--- src/rtl/ifq_if.sv ---
// Instruction fetch queue bus: fetch-side push handshake, decode-side pop
// handshake, flush request and occupancy count.
//   master : the fetch/decode environment driving the queue
//   slave  : the queue itself (ifq)
//   in_valid/in_code/in_pcc/in_ready    push side
//   out_valid/out_code/out_pcc/out_ready pop side (first-word-fall-through)
//   flush                                discard every entry
//   count                                number of valid entries, CW bits
interface ifq_if #(
  parameter int unsigned DEPTH = 2
);
  localparam int unsigned CW = $clog2(DEPTH) + 1;

  logic          in_valid;
  logic [31:0]   in_code;
  logic [31:0]   in_pcc;
  logic          in_ready;
  logic          out_valid;
  logic [31:0]   out_code;
  logic [31:0]   out_pcc;
  logic          out_ready;
  logic          flush;
  logic [CW-1:0] count;

  modport master (
    output in_valid, in_code, in_pcc, out_ready, flush,
    input  in_ready, out_valid, out_code, out_pcc, count
  );

  modport slave (
    input  in_valid, in_code, in_pcc, out_ready, flush,
    output in_ready, out_valid, out_code, out_pcc, count
  );
endinterface

--- src/rtl/ifq.sv ---
// Instruction fetch queue: DEPTH-entry FIFO (DEPTH = 2, 4 or 8) between the
// fetch and decode stages, holding {instruction word, link address} pairs.
// First-word-fall-through; a push is visible one cycle later, never bypassed.
// Ports:
//   clk    single clock, rising edge
//   reset  synchronous, active-high; priority over flush, push and pop
//   bus    ifq_if.slave (push/pop handshakes, flush, count)
// Optional feature: define IFQ_STALL_CNT_EN to add output stall_cnt[15:0],
// a saturating count of edges where the head is valid but not consumed.
module ifq #(
  parameter int unsigned DEPTH = 2
) (
  input  logic        clk,
  input  logic        reset,
  ifq_if.slave        bus
`ifdef IFQ_STALL_CNT_EN
  ,
  output logic [15:0] stall_cnt
`endif
);
  localparam int unsigned PW = $clog2(DEPTH);
  localparam int unsigned CW = PW + 1;
  localparam logic [CW-1:0] DepthC = CW'(DEPTH);

  // Entry storage is not reset; empty-state outputs are masked to zero.
  logic [31:0]   code_q [DEPTH];
  logic [31:0]   pcc_q  [DEPTH];

  logic [PW-1:0] head_q, head_d;
  logic [PW-1:0] tail_q, tail_d;
  logic [CW-1:0] count_q, count_d;
  logic          push, pop;
  logic          out_valid, in_ready;

  // Handshake status depends on registered state only.
  assign out_valid = (count_q != '0);
  assign in_ready  = (count_q < DepthC);

  always_comb begin
    push    = bus.in_valid && in_ready && !bus.flush;
    pop     = out_valid && bus.out_ready && !bus.flush;
    head_d  = head_q;
    tail_d  = tail_q;
    count_d = count_q;
    if (bus.flush) begin
      head_d  = '0;
      tail_d  = '0;
      count_d = '0;
    end else begin
      if (push) tail_d = tail_q + PW'(1);
      if (pop)  head_d = head_q + PW'(1);
      if (push && !pop) begin
        count_d = count_q + CW'(1);
      end else if (pop && !push) begin
        count_d = count_q - CW'(1);
      end
    end
  end

  always_ff @(posedge clk) begin
    if (reset) begin
      head_q  <= '0;
      tail_q  <= '0;
      count_q <= '0;
    end else begin
      head_q  <= head_d;
      tail_q  <= tail_d;
      count_q <= count_d;
    end
  end

  always_ff @(posedge clk) begin
    if (push && !reset) begin
      code_q[tail_q] <= bus.in_code;
      pcc_q[tail_q]  <= bus.in_pcc;
    end
  end

  assign bus.in_ready  = in_ready;
  assign bus.out_valid = out_valid;
  assign bus.out_code  = out_valid ? code_q[head_q] : '0;
  assign bus.out_pcc   = out_valid ? pcc_q[head_q]  : '0;
  assign bus.count     = count_q;

`ifdef IFQ_STALL_CNT_EN
  logic [15:0] stall_cnt_q, stall_cnt_d;

  always_comb begin
    stall_cnt_d = stall_cnt_q;
    if (out_valid && !bus.out_ready && !bus.flush && (stall_cnt_q != 16'hFFFF)) begin
      stall_cnt_d = stall_cnt_q + 16'd1;
    end
  end

  always_ff @(posedge clk) begin
    if (reset) begin
      stall_cnt_q <= '0;
    end else begin
      stall_cnt_q <= stall_cnt_d;
    end
  end

  assign stall_cnt = stall_cnt_q;
`endif
endmodule

--- src/flat_wrapper.sv ---
// flat-port wrapper written by rule: the top's interface ports become plain ports
module ifq_flat 
#(
  parameter int unsigned DEPTH = 2
)
  (clk, reset, bus_in_valid, bus_in_code, bus_in_pcc, bus_out_ready, bus_flush, bus_in_ready, bus_out_valid, bus_out_code, bus_out_pcc, bus_count);
  ifq_if #(.DEPTH(DEPTH)) bus_i ();
  input  logic clk;
  input  logic reset;
  input wire logic [$bits(bus_i.in_valid)-1:0] bus_in_valid;
  input wire logic [$bits(bus_i.in_code)-1:0] bus_in_code;
  input wire logic [$bits(bus_i.in_pcc)-1:0] bus_in_pcc;
  input wire logic [$bits(bus_i.out_ready)-1:0] bus_out_ready;
  input wire logic [$bits(bus_i.flush)-1:0] bus_flush;
  output wire logic [$bits(bus_i.in_ready)-1:0] bus_in_ready;
  output wire logic [$bits(bus_i.out_valid)-1:0] bus_out_valid;
  output wire logic [$bits(bus_i.out_code)-1:0] bus_out_code;
  output wire logic [$bits(bus_i.out_pcc)-1:0] bus_out_pcc;
  output wire logic [$bits(bus_i.count)-1:0] bus_count;
  assign bus_i.in_valid = bus_in_valid;
  assign bus_i.in_code = bus_in_code;
  assign bus_i.in_pcc = bus_in_pcc;
  assign bus_i.out_ready = bus_out_ready;
  assign bus_i.flush = bus_flush;
  assign bus_in_ready = bus_i.in_ready;
  assign bus_out_valid = bus_i.out_valid;
  assign bus_out_code = bus_i.out_code;
  assign bus_out_pcc = bus_i.out_pcc;
  assign bus_count = bus_i.count;
  ifq #(.DEPTH(DEPTH)) u_core (.clk(clk), .reset(reset), .bus(bus_i));
endmodule
--- config.mk ---
export PLATFORM = asap7
export DESIGN_NAME = ifq_flat
export DESIGN_NICKNAME = d
export VERILOG_FILES = /design/src/rtl/ifq_if.sv /design/src/rtl/ifq.sv /design/src/flat_wrapper.sv
export SDC_FILE = /design/constraint.sdc
export NUM_CORES = 1
export LEC_CHECK = 0
export BUFFER_PORTS_ARGS = -buffer_cell BUFx2_ASAP7_75t_R
export CAP_MARGIN = 20
export CORE_MARGIN = 2
export CORE_UTILIZATION = 55
export CORNER = BC
export CTS_CLUSTER_SIZE = 10
export DETAILED_ROUTE_END_ITERATION = 8
export PLACE_DENSITY = 0.87
export SETUP_SLACK_MARGIN = 40.0
export SYNTH_ARGS = -nofsm -noshare
export SYNTH_HDL_FRONTEND = slang
export SYNTH_SLANG_ARGS = --single-unit
--- constraint.sdc ---
# times in ps, capacitances in fF
create_clock -name clk -period 210 [get_ports clk]
set_input_delay 42 -clock clk [delete_from_list [all_inputs] [get_ports clk]]
set_output_delay 42 -clock clk [all_outputs]
set_load 5 [all_outputs]
* Word level (Yosys, flattened, before mapping) *
Memory sizes are Yosys's and may differ from the RTL's. A register that Yosys moved wholly into a read port is not among the register bits.
Cells that the tools add are included.
W data, S select, Z words.

word-level totals
  memories = 2
  RAM bits = 128
  register bits = 4
  logic and storage cells = 34
  input bits = 69

cells by class
  reduce and logical (&&, ||, !) cells = 14
  $lt $le $gt $ge = 1
  add/subtract/negate cells = 4
  multiplexer cells = 10

memories
  memory         words  bits a word  rd ports  clocked after memory_dff  wr ports  line       RTL
  u_core.code_q  2      32           1         1                         1         ifq.sv:26  logic [31:0] code_q [DEPTH];
  u_core.pcc_q   2      32           1         1                         1         ifq.sv:27  logic [31:0] pcc_q [DEPTH];

operator list
  operator               count
  $mux W32               2
  $logic_and A1 B1 Y1    7
  $mux W1                6
  $logic_not A1 Y1       4
  $mux W2                2
  $reduce_bool A2 Y1     2
  $add A1 B1 Y1 const B  2
  $add A2 B1 Y2 const B  1
  $lt A2 B2 Y1 const B   1
  $reduce_or A2 Y1       1
  $sub A2 B1 Y2 const B  1

* Longest topological paths before layout *
Gate-level depths: netlist (run 1).

  word-level depth = 7
  mapped depth = 5
  depth with buffers taken out = 3

* Least setup slack after synthesis (run 1) *
No wires, ideal clock.

  kind = reg2out
  from = register u_core.count_q[1], in the netlist u_core.bus.count[1]
  to = output port bus_out_code[0]
  arrival time = 161.8 ps
  cell stages (with the launch flop) = 5
  slack = 6.2 ps
  data required time = 168.0 ps
  cell sequence = DFFHQNx1 > NAND2x1 > BUFx3 > BUFx2 > OA211x2

on the way
  cells in the longest elaborated chain, start to end = 2

ends and longest elaborated chain
  item                    line                RTL
  from (decl)             ifq.sv:31           logic [CW-1:0] count_q, count_d;
  from (signal assigned)  ifq.sv:68           count_q <= count_d;
  $reduce_bool A2 Y1      ifq.sv:36           assign out_valid = (count_q != '0);
  $mux W32                ifq.sv:81           assign bus.out_code = out_valid ? code_q[head_q] : '0;
  to (decl)               flat_wrapper.sv:17  output wire logic [$bits(bus_i.out_code)-1:0] bus_out_code;

No other way between the ends.

* Final worst setup path (run 1) *
  from = register u_core.count_q[0], in the netlist u_core.bus.count[0]
  to = output port bus_out_code[3]

Same word-level chain as after synthesis.

==> flow_metrics.env, run 1 <==
export IMPL_dieArea_um2=289
export IMPL_routedWlPerCell_um=2.60
export IMPL_ys_top_cells_by_count="133 x DFFHQNx1, 131 x INVx1, 68 x OA21x2"
export IMPL_drive_gt1_share_pct=47.5
export IMPL_crit_type="reg -> out"
export IMPL_drt_iter0_drc=182
export IMPL_initial_utilization_pct=56.7
export IMPL_total_power_mw=3.24
export IMPL_maxSlewHeadroom_pct=52.2
export IMPL_firstDrtPassIters=4
export IMPL_ys_ff_latch=133
export IMPL_totalWireLength_um=2600
export IMPL_worst_setup_path_start_kind="flop"
export IMPL_p_int_mw=2.40
export IMPL_cts_tree="done"
export IMPL_nets=967
export IMPL_required_ps=168
export IMPL_setup_tns_ps=-2333
export IMPL_clock_root_buffer="BUFx4"
export IMPL_place_inst=920
export IMPL_fin_cells=1002
export IMPL_synth_area_leaders="DFFHQNx1 42%, OA211x2 8.0%, OA21x2 7.5%"
export IMPL_synthArstFlopShare_pct=0
export IMPL_htree_levels=4
export IMPL_fin_ws_ps=-42.6
export IMPL_grt_pass1_wl_um=3590
export IMPL_ctsLongestPathBuffers=2
export IMPL_synth_cells=749
export IMPL_ys_flop_type="DFFHQNx1"
export IMPL_fp_coreArea_um2=164
export IMPL_report_final_hold_viol_count=0
export IMPL_crit_chain="NAND2x2, BUFx10, OA211x2, BUFx6f"
export IMPL_p_comb_share_pct=24.0
export IMPL_place_port_buffers=136
export IMPL_whs_ps=5.12
export IMPL_violations="negative setup slack"
export IMPL_setup_violations_final=64
export IMPL_synth_top_area_cell="DFFHQNx1"
export IMPL_grt_use_total_pct=9.76
export IMPL_die_h_um=17.0
export IMPL_die_width_um=17.0
export IMPL_route_m3_wl_um=1270
export IMPL_leakagePower_nw=93.1
export IMPL_cp_slowest_cell="DFFHQNx1"
export IMPL_syn_area_per_cell_um2=0.124
export IMPL_yosysSeqAreaShare_pct=41.7
export IMPL_grt_max_degree=84
export IMPL_clk_pin_slew_ps=11
export IMPL_seq_power_share_pct=44.8
export IMPL_regToRegSetupSlack_ps=15
export IMPL_switching_power_mw=0.836
export IMPL_top_layer_used="M5"
export IMPL_cts_inserted_buffers=17
export IMPL_antenna_diode_count=0
export IMPL_dpl_hpwl_um=1350
export IMPL_place_congestion=0.567
export IMPL_vias=7700
export IMPL_netlist_cell_type_count=24
export IMPL_syn_to_final_growth_pct=32.4
export IMPL_yosysMostFrequentCell="DFFHQNx1"
export IMPL_power_density_mw_per_mm2=26300
export IMPL_fmax_ghz=3.96
export IMPL_netlist_area_leader_share_pct=41.7
export IMPL_tightest_slew_ps=153
export IMPL_crit_fanout=36
export IMPL_ir_drop_mv=8.29
export IMPL_maxCapViolCount=0
export IMPL_grt_overflow=0
export IMPL_period_needed_ps=253
export IMPL_slew_viol_final=0
export IMPL_drc=0
export IMPL_switching_share_pct=25.8
export IMPL_syn_nets=818
export IMPL_arrival_ps=211
export IMPL_p_clk_share_pct=31.1
export IMPL_wirelength_m2_um=870
export IMPL_clk_latency_ps=60
export IMPL_m4_length_um=317
export IMPL_cp_buffers_inverters=2
export IMPL_rows=47
export IMPL_end_kind="primary output"
export IMPL_finClkSkew_ps=2.76
export IMPL_routed_via_density=7.68
export IMPL_fin_area_um2=123
export IMPL_hold_path_class="in -> reg"
export IMPL_hold_buffers=0
export IMPL_synth_warnings=1
export IMPL_post_route_period_util_pct=120
export IMPL_path_delay_family="flip-flops"
export IMPL_final_antenna_net_count=0
export IMPL_clock_sinks=133
export IMPL_io_pins=137
export IMPL_status="complete, but fails checks"
export IMPL_placed_cell_area_um2=101
export IMPL_syn_area_um2=92.9
export IMPL_grt_setup_unrepaired="true"
export IMPL_max_stage_delay_ps=46
export IMPL_grt_pass1_vias=6784
[through the flow]
step,util (%),worst slack [ps]
final,75.1,-42.6
after floorplan,-,29.0
after global routing,75.1,-50.3
after CTS,71.8,-33.3
after global placement,61.5,24.8
after detailed placement,61.5,22.7
[cells in the final DEF, fill, tap and decap left out, types with 2 or more instances in the layout]
master    instances
AND2x2            3
AND4x1           64
AO21x1           25
AO21x2           40
AOI21x1           2
BUFx10           17
BUFx12f          34
BUFx16f           2
BUFx2            71
BUFx3            13
BUFx4             3
BUFx4f            9
BUFx6f           86
DFFHQNx1        130
DFFHQNx2          2
INVx1           129
INVx3             2
NAND2x1          59
NAND2x2           7
OA211x2          64
OA21x2           68
OR4x1            64
[kinds of logic (layout without fill, tap and decap cells)]
| group | Yosys count | in the layout | share of synthesized area [%] |
|---|---|---|---|
| buffers and inverters | 210 | 369 | 14.0 |
| AND/OR/NAND/NOR | 205 | 205 | 21.5 |
| XOR/XNOR | 1 | 1 | 0.173 |
| AO/OA/AOI/OAI | 200 | 200 | 22.6 |
| flip-flops | 133 | 133 | 41.7 |
[path summary, 6_finish.rpt]
| kind | from | endpoint | depth (start not counted) |
|---|---|---|---|
| worst max-delay path | u_core.bus.count[0] | bus_out_code[3] | 4 |
| worst min-delay path | bus_in_pcc[0] | u_core.pcc_q[0][0] | 3 |
| worst max register to register | u_core.bus.count[1] | u_core.pcc_q[1][3] | 8 |
| worst min register to register | u_core.pcc_q[1][17] | u_core.pcc_q[1][17] | 2 |
[power groups by stage]
stage          Combinational [mW]  Sequential (mW)  Clock (mW)
2_1_floorplan               0.583             1.46           0
4_1_cts                     0.732             1.45        1.01
3_5_place_dp                0.665             1.47           0
3_3_place_gp                0.659             1.47           0
6_report                    0.778             1.45        1.01
5_1_grt                     0.807             1.46        1.04
[final cells by class]
type / count / area (um^2)
timing repair buffer: 209 / 29.0
clock inverter: 1 / 0.0729
clock buffer: 28 / 4.96
fill: 681 / 40.8
tap: 94 / 2.74
sequential: 133 / 38.8
inverter: 131 / 5.80
multi-input combinational: 406 / 41.6
[tightest hold or removal path, cell delays in order]
cell and delay, ps:
BUFx2 11, AND4x1 11, AO21x1 12
[routing by layer]
| metal | vias up | GRT usage (%) |
|---|---|---|
| M1 | 2867 | - |
| M2 | 4044 | 20.3 |
| M3 | 665 | 19.5 |
| M4 | 124 | 3.87 |
| M5 | 0 | 3.99 |
| M6 | 0 | 0 |
| M7 | - | 0 |
[what timing repair did]
item	CTS	global route
pin swaps	15	51
endpoints found under the setup margin	117	198
gates resized for setup	283	58
gates cloned	15	16
setup buffers	14	8
[registers in the layout (all words and copies together) (netlist names), named ones only]
register and flops:
u_core.head_q 1, u_core.tail_q 1, u_core.pcc_q 64, u_core.bus.count 2
u_core.code_q 64
(Power assumes the default switching activity.)
==> run 2: changes to the inputs <==
--- a/config.mk
+++ b/config.mk
@@ -13,6 +13,7 @@
 export CTS_CLUSTER_SIZE = 10
 export DETAILED_ROUTE_END_ITERATION = 8
 export PLACE_DENSITY = 0.87
+export REMOVE_ABC_BUFFERS = 1
 export SETUP_SLACK_MARGIN = 40.0
 export SYNTH_ARGS = -nofsm -noshare
 export SYNTH_HDL_FRONTEND = slang
==> run 2 against run 1 <==
- clock skew increased by 1.0 ps
- routed wire length increased by 10%
- via count increased by 4.6%
- the flow still finishes with violations (negative setup slack)
- clock-buffer cell count decreased by 1
- hold slack got worse by 1.3 ps
- die area unchanged
- final cell count increased by 2.2%
- total power increased by 3.4%
- critical path type unchanged
- combinational power increased by 7.5%
==> flow_metrics.env, run 2 (synthesis results as in run 1) <==
export IMPL_drive_gt1_share_pct=51.2
export IMPL_drt_iter0_drc=187
export IMPL_place_inst=919
export IMPL_m4_length_um=435
export IMPL_violations="negative setup slack"
export IMPL_grt_pass1_vias=6864
export IMPL_fin_area_um2=129
export IMPL_tightest_slew_ps=105
export IMPL_setup_violations_final=65
export IMPL_maxCapViolCount=0
export IMPL_post_route_period_util_pct=119
export IMPL_grt_overflow=0
export IMPL_grt_pass1_wl_um=3670
export IMPL_fin_cells=1024
export IMPL_initial_utilization_pct=56.7
export IMPL_cts_tree="done"
export IMPL_die_width_um=17.0
export IMPL_totalWireLength_um=2880
export IMPL_crit_fanout=8
export IMPL_routedWlPerCell_um=2.81
export IMPL_ctsLongestPathBuffers=2
export IMPL_place_congestion=0.562
export IMPL_final_common_cell="DFFHQNx1"
export IMPL_status="complete, but fails checks"
export IMPL_fp_coreArea_um2=164
export IMPL_syn_to_final_growth_pct=38.7
export IMPL_clock_root_buffer="BUFx4"
export IMPL_die_h_um=17.0
export IMPL_firstDrtPassIters=4
export IMPL_drc=0
export IMPL_htree_levels=4
export IMPL_hold_buffers=0
export IMPL_routed_via_density=7.86
export IMPL_power_density_mw_per_mm2=26000
export IMPL_grt_setup_unrepaired="true"
export IMPL_slew_viol_final=0
export IMPL_required_ps=168
export IMPL_dpl_hpwl_um=1300
export IMPL_leakagePower_nw=99.4
export IMPL_route_m3_wl_um=1370
export IMPL_place_port_buffers=136
export IMPL_ir_drop_mv=7.89
export IMPL_grt_max_degree=130
export IMPL_vias=8053
export IMPL_crit_type="reg -> out"
export IMPL_clock_sinks=133
export IMPL_maxSlewHeadroom_pct=67.0
export IMPL_finClkSkew_ps=3.77
export IMPL_worst_setup_path_start_kind="flop"
export IMPL_dieArea_um2=289
export IMPL_final_antenna_net_count=0
export IMPL_wirelength_m2_um=942
export IMPL_layout_common_cells="131 x DFFHQNx1, 129 x INVx1, 101 x BUFx6f"
export IMPL_report_final_hold_viol_count=0
export IMPL_clk_latency_ps=61
export IMPL_nets=986
export IMPL_fin_ws_ps=-39.7
export IMPL_end_kind="primary output"
export IMPL_clk_pin_slew_ps=12
export IMPL_io_pins=137
export IMPL_placed_cell_area_um2=101
export IMPL_hold_path_class="in -> reg"
export IMPL_arrival_ps=208
export IMPL_setup_tns_ps=-2340
export IMPL_post_route_util_pct=78.7
export IMPL_cts_inserted_buffers=17
export IMPL_antenna_diode_count=0
export IMPL_period_needed_ps=250
export IMPL_grt_use_total_pct=10.0
export IMPL_rows=47
export IMPL_fmax_ghz=4.00
[run 2: report_power, final]
group / total (mW) / internal [mW] / switching [mW] / leakage [nW]
Sequential: 1.47 / 1.34 / 0.127 / 20.8
Combinational: 0.836 / 0.471 / 0.365 / 73.7
Clock: 1.05 / 0.647 / 0.400 / 4.83
[run 2: metrics by stage]
step / power (mW) / hold WS (ps) / setup WS [ps]
final: 3.35 / 3.84 / -39.7
after floorplan: 2.02 / 44.9 / -260
after global routing: 3.41 / 0.330 / -44.5
after global placement: 2.13 / 45.8 / 23.9
after detailed placement: 2.14 / 45.9 / 22.0
after CTS: 3.24 / 2.84 / -35.3
[run 2: repair_timing]
| action | 4_1_cts | 5_1_grt |
|---|---|---|
| setup buffers | 13 | 15 |
| pin swaps | 57 | 147 |
| gates resized for setup | 302 | 98 |
| endpoints found under the setup margin | 109 | 196 |
| gates cloned | 17 | 28 |
[run 2: metal layers]
layer  vias to the layer above  global-route usage (%)  share of wire [%]
M7                           -                       0                  0
M6                           0                       0                  0
M5                           2                    3.17                4.2
M4                         117                    4.31                 15
M3                         788                    19.9                 48
M2                        4238                    21.4                 33
M1                        2908                       -                  -
[run 2: cell type report]
type | instances | area (um^2)
Sequential cell | 133 | 38.8
Clock inverter | 5 | 0.394
Tap cell | 94 | 2.74
Multi-Input combinational cell | 406 | 43.0
Fill cell | 644 | 35.0
Clock buffer | 27 | 4.91
Timing Repair Buffer | 228 | 33.1
Inverter | 131 | 5.77
[run 2: critical path: stages (launching register included)]
cell      delay, ps
DFFHQNx3         53
BUFx6f           20
BUFx12f          15
NAND2x1           7
OA211x2          28
BUFx6f           15
[run 2: final timing paths]
| path | cells after the start | start | to | slack (ps) |
|---|---|---|---|---|
| max reg2reg | 8 | u_core.bus.count[1] | u_core.pcc_q[0][13] | 17 |
| min reg2reg | 2 | u_core.pcc_q[1][15] | u_core.pcc_q[1][15] | 47 |
| min | 3 | bus_in_pcc[12] | u_core.pcc_q[0][12] | 4 |
| max | 5 | flop | bus_out_code[15] | -40 |
==> run 3: changes to the inputs <==
--- a/config.mk
+++ b/config.mk
@@ -8,11 +8,11 @@
 export BUFFER_PORTS_ARGS = -buffer_cell BUFx2_ASAP7_75t_R
 export CAP_MARGIN = 20
 export CORE_MARGIN = 2
-export CORE_UTILIZATION = 55
+export CORE_UTILIZATION = 23
 export CORNER = BC
 export CTS_CLUSTER_SIZE = 10
 export DETAILED_ROUTE_END_ITERATION = 8
-export PLACE_DENSITY = 0.87
+export PLACE_DENSITY = 0.49
 export REMOVE_ABC_BUFFERS = 1
 export SETUP_SLACK_MARGIN = 40.0
 export SYNTH_ARGS = -nofsm -noshare
==> run 3 against run 2 <==
- the run still ends with negative setup slack unresolved
- maximum frequency down 0.82%
- clock skew fell by 0.061 ps
- global-route usage down 4.3 points
- register-to-register slack about the same
- sequential power is essentially flat
- cell area increased by 2.3%
- first-iteration DRC count shrank 12%
- critical path type unchanged
- largest cell class unchanged
- largest power group unchanged
==> flow_metrics.env, run 3 (synthesis results as in run 1) <==
export IMPL_layout_common_cells="131 x DFFHQNx1, 130 x BUFx2, 129 x INVx1"
export IMPL_final_common_cell="DFFHQNx1"
export IMPL_crit_top_cell="BUFx12f"
export IMPL_clock_root_buffer="BUFx4"
export IMPL_p_comb_share_pct=23.7
export IMPL_drive_gt1_share_pct=51.3
export IMPL_placed_cell_area_um2=104
export IMPL_cp_slowest_cell="DFFHQNx3"
export IMPL_grt_pass1_vias=6888
export IMPL_switching_power_mw=0.873
export IMPL_place_inst=986
export IMPL_place_port_buffers=136
export IMPL_violations="negative setup slack"
export IMPL_fin_ws_ps=-41.8
export IMPL_grt_setup_unrepaired="true"
export IMPL_hold_depth=3
export IMPL_tightest_slew_ps=113
export IMPL_cts_inserted_buffers=17
export IMPL_switching_share_pct=25.7
export IMPL_totalWireLength_um=3070
export IMPL_dieArea_um2=581
export IMPL_multi_input_area_um2=41.5
export IMPL_grt_overflow=0
export IMPL_total_power_mw=3.40
export IMPL_clk_pin_slew_ps=11
export IMPL_grt_pass1_wl_um=4110
export IMPL_hold_path_class="in -> reg"
export IMPL_routed_via_density=6.77
export IMPL_status="complete, but fails checks"
export IMPL_cp_buffers_inverters=3
export IMPL_required_ps=168
export IMPL_htree_levels=4
export IMPL_dpl_hpwl_um=1740
export IMPL_setup_violations_final=65
export IMPL_power_density_mw_per_mm2=25800
export IMPL_antenna_diode_count=0
export IMPL_drc=0
export IMPL_leakagePower_nw=99.0
export IMPL_drt_iter0_drc=164
export IMPL_p_int_mw=2.53
export IMPL_fp_coreArea_um2=395
export IMPL_period_needed_ps=252
export IMPL_crit_chain="BUFx12f, BUFx12f, NAND2x1, OA211x2, BUFx6f"
export IMPL_maxSlewHeadroom_pct=64.6
export IMPL_reg2reg_from="u_core.bus.count[1]"
export IMPL_ir_drop_mv=9.44
export IMPL_post_route_period_util_pct=120
export IMPL_nets=1044
export IMPL_fin_cells=1134
export IMPL_maxCapViolCount=0
export IMPL_ctsLongestPathBuffers=2
export IMPL_die_width_um=24.1
export IMPL_grt_max_degree=49
export IMPL_cp_depth=5
export IMPL_worst_setup_path_start_kind="flop"
export IMPL_grt_use_total_pct=5.67
export IMPL_path_delay_family="flip-flops"
export IMPL_reg2reg_depth=8
export IMPL_arrival_ps=210
export IMPL_slew_viol_final=0
export IMPL_final_antenna_net_count=0
export IMPL_report_final_hold_viol_count=0
export IMPL_fin_area_um2=132
export IMPL_firstDrtPassIters=4
export IMPL_clk_latency_ps=64
export IMPL_io_pins=137
export IMPL_crit_type="reg -> out"
export IMPL_place_congestion=0.523
export IMPL_vias=7677
export IMPL_clock_sinks=133
export IMPL_crit_fanout=14
export IMPL_finClkSkew_ps=3.71
export IMPL_die_h_um=24.1
export IMPL_seq_area_um2=38.8
export IMPL_seq_power_share_pct=42.4
export IMPL_cts_tree="done"
export IMPL_fmax_ghz=3.97
export IMPL_fillers=1819
export IMPL_place_ws_ps=20.9
export IMPL_routedWlPerCell_um=2.71
export IMPL_rows=73
export IMPL_max_stage_delay_ps=53
export IMPL_syn_to_final_growth_pct=41.9
export IMPL_initial_utilization_pct=23.5
export IMPL_p_clk_share_pct=33.9
export IMPL_hp_start="bus_in_pcc[25]"
export IMPL_end_kind="primary output"
-- run 3: cell count changes in the layout (fill, tap and decap cells not counted), moves of 4 or more --
cell     before  now
BUFx2        72  130
BUFx16f       4    0
BUFx6f      101   93
NAND2x2      31    4
BUFx3        10   20
NAND2x1      35   62
-- run 3: worst register-to-register path, delay by kind of cell, from the launching register on --
family          cells  stage delay (ps)
compound gates      1               20
buf+inv             5               80
flops               1               45
simple gates        2               40
-- run 3: power groups by stage --
| stage | Sequential, mW | Clock, mW | Combinational, mW |
|---|---|---|---|
| floorplan | 1.48 | 0 | 0.541 |
| global placement | 1.47 | 0 | 0.677 |
| detailed placement | 1.47 | 0 | 0.678 |
| CTS | 1.44 | 1.18 | 0.750 |
| global route | 1.45 | 1.21 | 0.848 |
| finish | 1.44 | 1.15 | 0.806 |
-- run 3: timing repair --
item | 4_1_cts | 5_1_grt
gates cloned | 8 | 22
gates resized for setup | 247 | 96
hold buffers | 58 | 0
setup buffers | 10 | 18
endpoints found under the hold margin | 58 | 0
endpoints found under the setup margin | 103 | 195
pin swaps | 75 | 118
-- run 3: area by class of cell --
cell class                      count  area share (%)
Tap cell                          146            3.23
Multi-Input combinational cell    406            31.5
Clock buffer                       29            4.24
Inverter                          131            4.38
Timing Repair Buffer              286            27.0
Sequential cell                   133            29.5
Clock inverter                      3           0.188
-- run 3: layer usage --
metal	track usage [%]	wire, um	vias to the layer above
M1	-	-	3024
M2	13.7	1410	4184
M3	10.1	1340	384
M4	2.46	226	85
M5	1.63	97	0
M6	0	0	0
M7	0	0	-
-- run 3: per-stage QoR --
stage	hold WS (ps)	TNS, ps	utilization (%)
after floorplan	44.9	-46928	-
after global placement	45.6	0	26.3
after detailed placement	45.9	0	26.3
after CTS	0.199	-2756	31.3
after global routing	1.17	-3164	33.4
final	5.85	-2480	33.4
-- run 3: path summary, 6_finish.rpt --
path	end	slack [ps]
min	u_core.pcc_q[0][25]	6
max	bus_out_pcc[17]	-42
min reg2reg	u_core.pcc_q[1][7]	46
max reg2reg	u_core.pcc_q[1][22]	17
